### config.mk
export PLATFORM = ihp-sg13g2
export DESIGN_NAME = ro_sweep_ctrl
export DESIGN_NICKNAME = d
export VERILOG_FILES = /design/src/rtl/ro_sweep_ctrl.sv
export SDC_FILE = /design/constraint.sdc
export NUM_CORES = 1
export LEC_CHECK = 0
export BUFFER_PORTS_ARGS = -buffer_cell sg13g2_buf_2
export CORE_MARGIN = 20
export CORE_UTILIZATION = 54
export CTS_BUF_LIST = sg13g2_buf_8
export DETAILED_ROUTE_END_ITERATION = 6
export GPL_TIMING_DRIVEN = 0
export PLACE_DENSITY = 0.82
export SYNTH_ARGS = -nofsm -noshare
export SYNTH_HDL_FRONTEND = slang
export SYNTH_SLANG_ARGS = --single-unit
export TNS_END_PERCENT = 30
### constraint.sdc
create_clock -name clk -period 3.77 [get_ports clk]
set_clock_uncertainty 0.15 [all_clocks]
set_input_delay 0.377 -clock clk [delete_from_list [all_inputs] [get_ports clk]]
set_output_delay 0.377 -clock clk [all_outputs]
set_load 0.01 [all_outputs]
### src/rtl/ro_sweep_ctrl.sv
// ro_sweep_ctrl: ring-oscillator tap sweep sequencer.
// Steps the ring clock-select code from lo to hi. For each tap it waits a settle
// period, then counts synchronised rising edges of osc_in over a fixed window,
// and hands each count out on a valid/ready result port.
// Optional min/max tracking is compiled in when RO_SWEEP_MINMAX_EN is defined.
module ro_sweep_ctrl #(
    parameter int GATE_CYCLES   = 1024,
    parameter int SETTLE_CYCLES = 16,
    parameter int CNT_W         = 16,
    parameter int SYNC_STAGES   = 2
) (
    input  logic             clk,
    input  logic             reset_n,
    input  logic             start,
    input  logic             continuous,
    input  logic             abort,
    input  logic [3:0]       tap_first,
    input  logic [3:0]       tap_last,
    input  logic             osc_in,
    output logic [3:0]       clksel_out,
    output logic             busy,
    output logic             res_valid,
    input  logic             res_ready,
    output logic [3:0]       res_tap,
    output logic [CNT_W-1:0] res_count,
    output logic             res_overflow,
`ifdef RO_SWEEP_MINMAX_EN
    output logic [3:0]       min_tap,
    output logic [3:0]       max_tap,
    output logic [CNT_W-1:0] min_count,
    output logic [CNT_W-1:0] max_count,
`endif
    output logic             done
);

    localparam int MAXC = (GATE_CYCLES > SETTLE_CYCLES) ? GATE_CYCLES : SETTLE_CYCLES;
    localparam int TW   = (MAXC > 1) ? $clog2(MAXC) : 1;
    localparam logic [TW-1:0]    SETTLE_LAST = TW'(SETTLE_CYCLES - 1);
    localparam logic [TW-1:0]    GATE_LAST   = TW'(GATE_CYCLES - 1);
    localparam logic [CNT_W-1:0] CNT_MAX     = {CNT_W{1'b1}};

    typedef enum logic [1:0] {S_IDLE, S_SETTLE, S_MEASURE, S_REPORT} state_t;

    state_t                 state_reg, state_next;
    logic [SYNC_STAGES-1:0] sync_reg;
    logic                   sync_out;
    logic                   prev_reg, prev_next;
    logic [3:0]             lo_reg, lo_next, hi_reg, hi_next, cur_reg, cur_next;
    logic [TW-1:0]          timer_reg, timer_next;
    logic [CNT_W-1:0]       count_reg, count_next, count_upd;
    logic                   ovf_reg, ovf_next, ovf_upd;
    logic                   res_valid_reg, res_valid_next;
    logic [3:0]             res_tap_reg, res_tap_next;
    logic [CNT_W-1:0]       res_count_reg, res_count_next;
    logic                   res_ovf_reg, res_ovf_next;
    logic                   done_reg, done_next;
    logic [3:0]             clksel_reg, clksel_next;
    logic [3:0]             lo_c, hi_c;
    logic                   edge_det;
`ifdef RO_SWEEP_MINMAX_EN
    logic [3:0]             min_tap_reg, min_tap_next, max_tap_reg, max_tap_next;
    logic [CNT_W-1:0]       min_count_reg, min_count_next, max_count_reg, max_count_next;
    logic                   mm_first_reg, mm_first_next;
`endif

    assign sync_out = sync_reg[SYNC_STAGES-1];

    // Synchroniser shift chain bringing the asynchronous oscillator into clk.
    always_ff @(posedge clk or negedge reset_n) begin
        if (!reset_n) begin
            sync_reg <= '0;
        end else begin
            sync_reg <= {sync_reg[SYNC_STAGES-2:0], osc_in};
        end
    end

    // State and datapath registers.
    always_ff @(posedge clk or negedge reset_n) begin
        if (!reset_n) begin
            state_reg     <= S_IDLE;
            prev_reg      <= 1'b0;
            lo_reg        <= '0;
            hi_reg        <= '0;
            cur_reg       <= '0;
            timer_reg     <= '0;
            count_reg     <= '0;
            ovf_reg       <= 1'b0;
            res_valid_reg <= 1'b0;
            res_tap_reg   <= '0;
            res_count_reg <= '0;
            res_ovf_reg   <= 1'b0;
            done_reg      <= 1'b0;
            clksel_reg    <= '0;
`ifdef RO_SWEEP_MINMAX_EN
            min_tap_reg   <= '0;
            max_tap_reg   <= '0;
            min_count_reg <= '0;
            max_count_reg <= '0;
            mm_first_reg  <= 1'b0;
`endif
        end else begin
            state_reg     <= state_next;
            prev_reg      <= prev_next;
            lo_reg        <= lo_next;
            hi_reg        <= hi_next;
            cur_reg       <= cur_next;
            timer_reg     <= timer_next;
            count_reg     <= count_next;
            ovf_reg       <= ovf_next;
            res_valid_reg <= res_valid_next;
            res_tap_reg   <= res_tap_next;
            res_count_reg <= res_count_next;
            res_ovf_reg   <= res_ovf_next;
            done_reg      <= done_next;
            clksel_reg    <= clksel_next;
`ifdef RO_SWEEP_MINMAX_EN
            min_tap_reg   <= min_tap_next;
            max_tap_reg   <= max_tap_next;
            min_count_reg <= min_count_next;
            max_count_reg <= max_count_next;
            mm_first_reg  <= mm_first_next;
`endif
        end
    end

    // Next-state, counting and result logic; abort overrides every transition.
    always_comb begin
        state_next     = state_reg;
        prev_next      = prev_reg;
        lo_next        = lo_reg;
        hi_next        = hi_reg;
        cur_next       = cur_reg;
        timer_next     = timer_reg;
        count_next     = count_reg;
        ovf_next       = ovf_reg;
        res_valid_next = res_valid_reg;
        res_tap_next   = res_tap_reg;
        res_count_next = res_count_reg;
        res_ovf_next   = res_ovf_reg;
        done_next      = 1'b0;
`ifdef RO_SWEEP_MINMAX_EN
        min_tap_next   = min_tap_reg;
        max_tap_next   = max_tap_reg;
        min_count_next = min_count_reg;
        max_count_next = max_count_reg;
        mm_first_next  = mm_first_reg;
`endif

        // Codes 0 and 1 are plain clk, so the sweep never goes below 2.
        lo_c = (tap_first < 4'd2) ? 4'd2 : tap_first;
        hi_c = (tap_last < lo_c) ? lo_c : tap_last;

        // Saturating edge count; overflow marks an edge lost to saturation.
        edge_det  = sync_out & ~prev_reg;
        count_upd = count_reg;
        ovf_upd   = ovf_reg;
        if (edge_det) begin
            if (count_reg == CNT_MAX) begin
                ovf_upd = 1'b1;
            end else begin
                count_upd = count_reg + CNT_W'(1);
            end
        end

        if (abort) begin
            state_next     = S_IDLE;
            res_valid_next = 1'b0;
            timer_next     = '0;
        end else begin
            case (state_reg)
                S_IDLE: begin
                    if (start) begin
                        lo_next    = lo_c;
                        hi_next    = hi_c;
                        cur_next   = lo_c;
                        timer_next = '0;
                        state_next = S_SETTLE;
`ifdef RO_SWEEP_MINMAX_EN
                        min_tap_next   = '0;
                        max_tap_next   = '0;
                        min_count_next = '0;
                        max_count_next = '0;
                        mm_first_next  = 1'b1;
`endif
                    end
                end
                S_SETTLE: begin
                    // Track the oscillator so the window does not open on a false edge.
                    prev_next  = sync_out;
                    count_next = '0;
                    ovf_next   = 1'b0;
                    if (timer_reg == SETTLE_LAST) begin
                        timer_next = '0;
                        state_next = S_MEASURE;
                    end else begin
                        timer_next = timer_reg + TW'(1);
                    end
                end
                S_MEASURE: begin
                    prev_next  = sync_out;
                    count_next = count_upd;
                    ovf_next   = ovf_upd;
                    if (timer_reg == GATE_LAST) begin
                        timer_next     = '0;
                        res_tap_next   = cur_reg;
                        res_count_next = count_upd;
                        res_ovf_next   = ovf_upd;
                        res_valid_next = 1'b1;
                        state_next     = S_REPORT;
                    end else begin
                        timer_next = timer_reg + TW'(1);
                    end
                end
                S_REPORT: begin
                    if (res_valid_reg && res_ready) begin
                        res_valid_next = 1'b0;
`ifdef RO_SWEEP_MINMAX_EN
                        if (mm_first_reg || (res_count_reg < min_count_reg)) begin
                            min_count_next = res_count_reg;
                            min_tap_next   = res_tap_reg;
                        end
                        if (mm_first_reg || (res_count_reg > max_count_reg)) begin
                            max_count_next = res_count_reg;
                            max_tap_next   = res_tap_reg;
                        end
                        mm_first_next = 1'b0;
`endif
                        if (cur_reg < hi_reg) begin
                            cur_next   = cur_reg + 4'd1;
                            state_next = S_SETTLE;
                        end else if (continuous) begin
                            cur_next   = lo_reg;
                            state_next = S_SETTLE;
                        end else begin
                            done_next  = 1'b1;
                            state_next = S_IDLE;
                        end
                    end
                end
                default: begin
                    state_next = S_IDLE;
                end
            endcase
        end

        // The ring runs only while a sweep is active.
        clksel_next = (state_next == S_IDLE) ? 4'd0 : cur_next;
    end

    assign busy         = (state_reg != S_IDLE);
    assign clksel_out   = clksel_reg;
    assign res_valid    = res_valid_reg;
    assign res_tap      = res_tap_reg;
    assign res_count    = res_count_reg;
    assign res_overflow = res_ovf_reg;
    assign done         = done_reg;
`ifdef RO_SWEEP_MINMAX_EN
    assign min_tap      = min_tap_reg;
    assign max_tap      = max_tap_reg;
    assign min_count    = min_count_reg;
    assign max_count    = max_count_reg;
`endif

endmodule

Yosys cells after proc, flatten, opt, wreduce, memory -nomap -nowiden --
Index checks and enable logic that the tools add are counted.
Storage, ports and cells: register bits after elaboration 71, input bits 15, output and inout bits 28, logic and storage cells 84
Operators by class: $add $sub $neg 3, order comparisons 3, eq/ne operators 9, multiplexer cells 37, bitwise logic cells 3, reductions and logical operators 14
Operator list (number):
- 10-bit two-way mux | 4
- 16-bit two-way mux | 2
- 4-bit two-way mux | 8
- 16-bit case mux with 2 select lines | 1
- 10-bit case mux with 3 select lines | 1
- 16-bit by 1-bit adder with 16-bit output, second input constant | 1
- 16-bit equality test, second input constant | 1
- 1-bit two-way mux | 12
- 10-bit by 1-bit adder with 10-bit output, second input constant | 1
- 10-bit equality test, second input constant | 1
- 10-bit by 4-bit equality test with 1-bit output, second input constant | 1
- 2-bit two-way mux | 5
- 3-bit != test, second input constant | 3
- 3-bit AND reduction | 3
- 4-bit < comparator | 2
- 2-bit case mux with 4 select lines | 1
- 4-bit case mux with 2 select lines | 1
- 2-bit AND reduction | 3
- 4-bit by 1-bit adder with 4-bit output, second input constant | 1
- 2-bit equality test, second input constant | 2
- 2-bit logical NOT | 2
- 4-bit by 2-bit < comparator with 1-bit output, second input constant | 1
- 1-bit case mux with 2 select lines | 2
- 2-bit nonzero test | 2
- 7 further kinds | 8

Logic depth before layout (Yosys ltp) --
Gate-level depths: netlist (run 1).
depth after elaboration 7, mapped depth 11

Worst setup path before layout (run 1) --
OpenSTA, ideal clock, no wires.
path type reg-to-reg, start register timer_reg[1], end register res_count_reg[9], in the netlist res_count[9], data arrival time 1.290 ns, data required time 3.494 ns, setup slack 2.204 ns, cell stages (with the launch flop) 12, path buffers 5, cells stage by stage dfrbpq_1 > buf_8 > and4_1 > buf_8 > and2_1 > buf_2 > and3_1 > buf_4 > nand4_1 > buf_4 > nor2_1 > a22oi_1
On the way: cells in the longest elaborated chain, start to end 2
Ends and longest elaborated chain:
- start, declared | RTL line 49 | logic [TW-1:0] timer_reg, timer_next;
- start signal, assigned | RTL line 107 | timer_reg <= timer_next;
- 10-bit equality test | RTL line 203 | if (timer_reg == GATE_LAST) begin
- 3-bit AND reduction (no line)
- end signal, assigned | RTL line 112 | res_count_reg <= res_count_next;
- end, declared | RTL line 54 | logic [CNT_W-1:0] res_count_reg, res_count_next;
Every way passes these cells. A chain may end at the register's enable or synchronous reset.

Final worst setup path (run 1) --
start register state_reg[1], end register timer_reg[5]
On the way: cells in the longest elaborated chain, start to end 3, elaborated cells between the ends (all ways) 8
Ends and longest elaborated chain:
- start, declared | RTL line 44 | state_t state_reg, state_next;
- start signal, assigned | RTL line 102 | state_reg <= state_next;
- 2-bit equality test, or another cell as far along | RTL line 170 | case (state_reg)
- 10-bit case mux with 3 select lines, or another cell as far along | RTL line 170
- 10-bit two-way mux / 2-bit AND reduction (equally long branches)
Parallel ways exist; a longest one is shown, timed or not.

==> impl_metrics.yaml, run 1 <==
status:
  outcome: "finished with violations"
  violations: "fanout limit"
global_routing:
  grt_max_degree: 17
  metal4_usage: 0.00190
  grt_antenna_before_repair: 0
  overflow: 0
  use_metal3: 0.125
  grt_pass1_wl_um: 22500
  grt_pass1_vias: 3638
  top_usage_layer: "Metal2"
  grtUsageTotal: 0.0806
  metal2_usage: 0.205
worst_setup_path:
  cp_cell_sequence: "buf_1 -> buf_1 -> buf_1 -> xor2_1 -> and2_1 -> buf_2 -> buf_1 -> buf_2 -> buf_1 -> nand3_1 -> o21ai_1"
  crit_buf_inv: 7
  start_kind: "flip-flop"
  reg2reg_from: "state_reg[1]"
  end_kind: "flip-flop"
  crit_fanout: 8
  crit_start: "state_reg[1]"
  max_stage_delay_ns: 0.19
  cp.required_ns: 3.71
  crit_top_cell: "buf_1"
  cp_top_family: "buffers and inverters"
  arrival_ns: 1.95
  critical_path_class: "reg -> reg"
  slowest_stage: "buf_1"
yosys:
  ys_ff_latch: 71
  syn_avg_cell_area_um2: 15.4
  yosys_warnings: 1
  synthCells: 471
  synth_cell_types: 32
  synth_area_mm2: 0.00726
  ys_seq_area_frac: 0.479
  synth_fp_nets: 486
pwr:
  p_leak_nw: 321
  vdd_drop_max_uv: 3160
  power.density_mw_per_mm2: 209
sta:
  max_freq_ghz: 0.498
  fin_tns_setup_ns: 0
  slew_violations: 0
  worst_hold_slack_ns: 0.0550
  min_period_ns: 2.01
  rsz0062_at_grt: "false"
  drv_fanout: 1
  worst_pin_slew_ns: 0.390
  finalSetupViolCount: 0
  relSlewSlack: 0.845
  period_share: 0.533
  hold_viol: 0
route:
  drt-initial-drc-count: 244
  drc: 0
  viasPerCell: 6.41
  wl_per_cell_um: 24.7
  antenna_left: 0
  num_vias: 3621
  routed_wl_um: 14000
  first_pass_iters: 4
clocking:
  clk_latency_ns: 0.23
  clock_sinks: 71
  cts_max_level: 4
  ctsResizeCount: 0
  cts_made_buffers: 17
  cts_setup_buffers: 0
  hold_buffers: 0
  path_clk_slew_ns: 0.03
  clockRootBuffer: "buf_8"
  clockBufferDepth: 2
  cts_tree: "done"
floorplanning:
  die_w_um: 156
  row_count: 29
  core-area_mm2: 0.0127
  boundaryPins: 43
  dieArea_mm2: 0.0243
  fp.dieH_um: 156
  n_tap_cell: 0
  initial_core_util: 0.572
hold_path:
  hp-start: "sync_reg[0]"
  hp-class: "reg -> reg"
cells_and_area:
  n_antenna_cell: 0
  nets: 573
  synthToLayoutAreaGrowth_pct: 14.0
  layout_common_cells: "o21ai_1, dfrbpq_1, buf_2"
  final_common_cell: "o21ai_1"
  multi_input_area_mm2: 0.00329
  drive_gt1_frac: 0.131
  seqCellArea_mm2: 0.00348
  fillers: 644
  fin_util: 0.652
placed_design:
  port_buffers: 40
  gp_congestion: 0.509
  post-dp-hpwl_um: 10800
run:
  drv_cap: 0
metrics by stage:
step                      std cells  setup slack (ns)  total power (W)  cell area [µm²]
final                           565              1.76          0.00173             8270
after CTS                       565              1.77          0.00174             8270
after floorplan                 471              2.20          0.00114             7260
after global placement          511              1.94          0.00118             7620
after detailed placement        539              1.58          0.00119             7820
after global routing            565              1.64          0.00178             8270
final timing paths:
check	to	slack, ns	cells past startpoint
max in group asynchronous	res_count[12]	2.63	4
worst max-delay path	timer_reg[5]	1.76	11
worst min-delay path	sync_reg[1]	0.06	0
worst min register to register	sync_reg[1]	0.06	0
min in group asynchronous	res_count[4]	0.51	3
worst max register to register	timer_reg[5]	1.76	11
cell type report:
class                      instances  area share
buffer                            32      0.0377
clock buffer                      17      0.0485
timing repair buffer              68      0.0684
inverter                          33      0.0217
clock inverter                     9     0.00592
multi-input combinational        335       0.397
sequential                        71       0.420
report_power, final:
group | switching (W) | internal, W | total, W
Clock | 0.000206 | 0.000335 | 0.000540
Sequential | 0.0000115 | 0.00105 | 0.00106
Combinational | 0.0000774 | 0.0000489 | 0.000126
per-layer routing:
layer,up-vias,routed length (µm)
Metal5,-,18
Metal3,98,6060
Metal4,2,556
Metal1,1877,-
Metal2,1644,7340
worst register-to-register path: cells and delay by family (launching register included):
kind | cells | stage delay, ns
AND/OR/NAND/NOR | 2 | 0.25
flip-flops | 1 | 0.17
AO/OA/AOI/OAI | 1 | 0.12
buffers and inverters | 7 | 1.01
XOR/XNOR | 1 | 0.18
cells by family after synthesis:
| kind of cell | Yosys count | share of synthesized area |
|---|---|---|
| xor gates and xnor gates | 8 | 0.0160 |
| DFF | 71 | 0.479 |
| AOI/OAI and AO/OA | 148 | 0.198 |
| buffers and inverters | 65 | 0.0678 |
| and+or+nand+nor | 162 | 0.197 |
| muxes | 17 | 0.0425 |
cells in the mapped netlist, drive strengths merged:
cell type / instances / area (µm²)
a21o: 10 / 127
or2: 5 / 45.4
o21ai: 78 / 708
inv: 33 / 180
and3: 1 / 12.7
nand2b: 7 / 63.5
a221oi: 7 / 102
xnor2: 7 / 102
dfrbpq: 71 / 3480
and2: 17 / 154
nand4: 8 / 87.1
or4: 2 / 29.0
or3: 2 / 25.4
nand3: 14 / 127
xor2: 1 / 14.5
nor4: 6 / 76.2
nand3b: 4 / 50.8
a21oi: 42 / 381
nor2: 30 / 221
mux2: 17 / 308
a22oi: 11 / 119
and4: 1 / 14.5
buf: 32 / 312
nor2b: 13 / 118
nand2: 43 / 312
nor3: 9 / 88.9
Power figures use the tool's default switching activity.
==> inputs of run 2 (changes only) <==
--- a/config.mk
+++ b/config.mk
@@ -5,6 +5,7 @@
 export SDC_FILE = /design/constraint.sdc
 export NUM_CORES = 1
 export LEC_CHECK = 0
+export ABC_AREA = 1
 export BUFFER_PORTS_ARGS = -buffer_cell sg13g2_buf_2
 export CORE_MARGIN = 20
 export CORE_UTILIZATION = 54
==> constraint.sdc (replaced) <==
create_clock -name clk -period 1.95 [get_ports clk]
set_clock_uncertainty 0.15 [all_clocks]
set_input_delay 0.195 -clock clk [delete_from_list [all_inputs] [get_ports clk]]
set_output_delay 0.195 -clock clk [all_outputs]
set_load 0.01 [all_outputs]
==> impl_metrics.yaml, run 2 <==
worst_setup_path:
  crit_buf_inv: 5
  reg2reg_from: "state_reg[0]"
  cp.required_ns: 1.90
  slowest_stage: "nor2_2"
  crit_fanout: 8
  cp.depth: 9
  critical_path_class: "reg -> reg"
  crit_top_cell: "buf_1"
  cp_cell_sequence: "inv_1 -> nand2_1 -> nor2_2 -> inv_1 -> nand2_2 -> buf_1 -> buf_1 -> buf_1 -> o21ai_1"
  end_kind: "flip-flop"
  reg2regPathDepth: 9
  r2r_slack_ns: 0.20
  crit_start: "state_reg[0]"
  max_stage_delay_ns: 0.21
  worstReg2RegEnd: "prev_reg"
  arrival_ns: 1.70
  start_kind: "flip-flop"
  cp_top_family: "buffers and inverters"
run:
  drv_cap: 0
global_routing:
  grtUsageTotal: 0.0798
  use_metal3: 0.121
  grt_antenna_before_repair: 0
  metal4_usage: 0.00186
  grt_max_degree: 17
  overflow: 0
  grt_pass1_vias: 3289
  grt_pass1_wl_um: 20300
  top_usage_layer: "Metal2"
  metal2_usage: 0.207
yosys:
  ys_ff_latch: 71
  ys_seq_area_frac: 0.527
  synth_top_cell_by_area: "dfrbpq_1"
  synth_cell_types: 27
  ys_top_cells_by_count: "nand2_1, dfrbpq_1, inv_1"
  synth_mux_area_frac: 0.00824
  synth_fp_nets: 469
  synth_comb_area_leader: "simple AND/OR/NAND/NOR gates"
  synthSimpleGateAreaFrac: 0.261
  synth_compound_area_frac: 0.128
  yosys_warnings: 1
  synth_area_mm2: 0.00661
  yosys_most_used_dff: "dfrbpq_1"
  yosysMostFrequentCell: "nand2_1"
  synthCells: 454
  synth_area_leaders: "dfrbpq_1, nand2_1, o21ai_1, inv_1, a21oi_1"
  syn_avg_cell_area_um2: 14.6
  yosys.area.top_type_share: 0.527
  synth_xor_area_frac: 0.0132
floorplanning:
  row_count: 28
  die_w_um: 151
  boundaryPins: 43
  fp.dieH_um: 151
  initial_core_util: 0.565
  n_tap_cell: 0
  core-area_mm2: 0.0117
  dieArea_mm2: 0.0227
clocking:
  clockRootBuffer: "buf_8"
  clock_sinks: 71
  path_clk_slew_ns: 0.03
  cts_made_buffers: 17
  clockBufferDepth: 2
  cts_tree: "done"
  cts_max_level: 4
  ctsResizeCount: 0
  clk_latency_ns: 0.23
pwr:
  p_leak_nw: 288
  vdd_drop_max_uv: 4850
  power.density_mw_per_mm2: 453
  finalPower_w: 0.00345
route:
  wl_per_cell_um: 23.2
  drt-initial-drc-count: 188
  viasPerCell: 6.06
  antenna_left: 0
  num_vias: 3294
  first_pass_iters: 5
  drc: 0
  routed_wl_um: 12600
hold_path:
  min_to: "hi_reg[1]"
  hp-class: "in -> reg"
  hold_path_depth: 3
  hp-start: "tap_last[1]"
cells_and_area:
  final_common_cell: "nand2_1"
  synthToLayoutAreaGrowth_pct: 15.1
  multi_input_area_mm2: 0.00271
  drive_gt1_frac: 0.149
  seqCellArea_mm2: 0.00348
  nets: 552
  fin_cells: 544
  layout_common_cells: "nand2_1, inv_1, dfrbpq_1"
  n_antenna_cell: 0
  fin_util: 0.651
  fillers: 624
status:
  outcome: "finished with violations"
  violations: "fanout limit"
placed_design:
  port_buffers: 41
  post-dp-hpwl_um: 9680
  place_inst: 517
  gp_congestion: 0.526
sta:
  drv_fanout: 1
  relSlewSlack: 0.891
  min_period_ns: 1.75
  rsz0062_at_grt: "false"
  max_freq_ghz: 0.571
  worst_pin_slew_ns: 0.273
  finalSetupViolCount: 0
  slew_violations: 0
  period_share: 0.898
  hold_viol: 0
  fin_tns_setup_ns: 0
[run 2: worst max-delay path by stage]
stage	endpoint	slack [ns]
after floorplan	res_count[15]	0.64
after global placement	timer_reg[9]	0.43
after detailed placement	count_reg[6]	0.22
after CTS	prev_reg	0.18
after global routing	prev_reg	0.04
final	prev_reg	0.20
[run 2: cell type report]
type	instances	share of cell area
plain buffers	6	0.00620
clock buffers	17	0.0527
clock inverters	9	0.00644
inverters	66	0.0484
multi-input cells	311	0.357
flip-flops and latches	71	0.457
repair buffers	64	0.0721
[run 2: logic make-up after synthesis]
logic type | after synthesis
xor+xnor | 6
simple gates | 210
mux | 3
buf+inv | 72
compound gates | 92
flops | 71
[run 2: what timing repair did]
action,in CTS,in global routing
hold buffers,1,0
setup buffers,0,0
endpoints found under the hold margin,1,0
[run 2: power breakdown]
| group | total, W | switching [W] | internal (W) |
|---|---|---|---|
| logic | 0.000272 | 0.000176 | 0.0000961 |
| clock network | 0.00105 | 0.000404 | 0.000647 |
| registers | 0.00212 | 0.0000453 | 0.00208 |
[run 2: routing by layer]
| metal | wire, µm | up-vias |
|---|---|---|
| Metal2 | 6790 | 1504 |
| Metal3 | 5320 | 94 |
| Metal5 | 0 | - |
| Metal4 | 512 | 0 |
| Metal1 | - | 1696 |
[run 2: worst min-delay path, cell delays in order]
cell	delay [ns]
buf_2	0.07
nand2_1	0.04
a21oi_1	0.05
[run 2: per-stage QoR]
step / hold WS, ns / setup WS, ns / instance area, µm²
after CTS: 0.00452 / 0.181 / 7600
after global placement: 0.0353 / 0.428 / 6980
final: 0.0149 / 0.200 / 7600
after global routing: 0.0212 / 0.0409 / 7600
after detailed placement: 0.0388 / 0.224 / 7140
after floorplan: 0.0336 / 0.643 / 6610
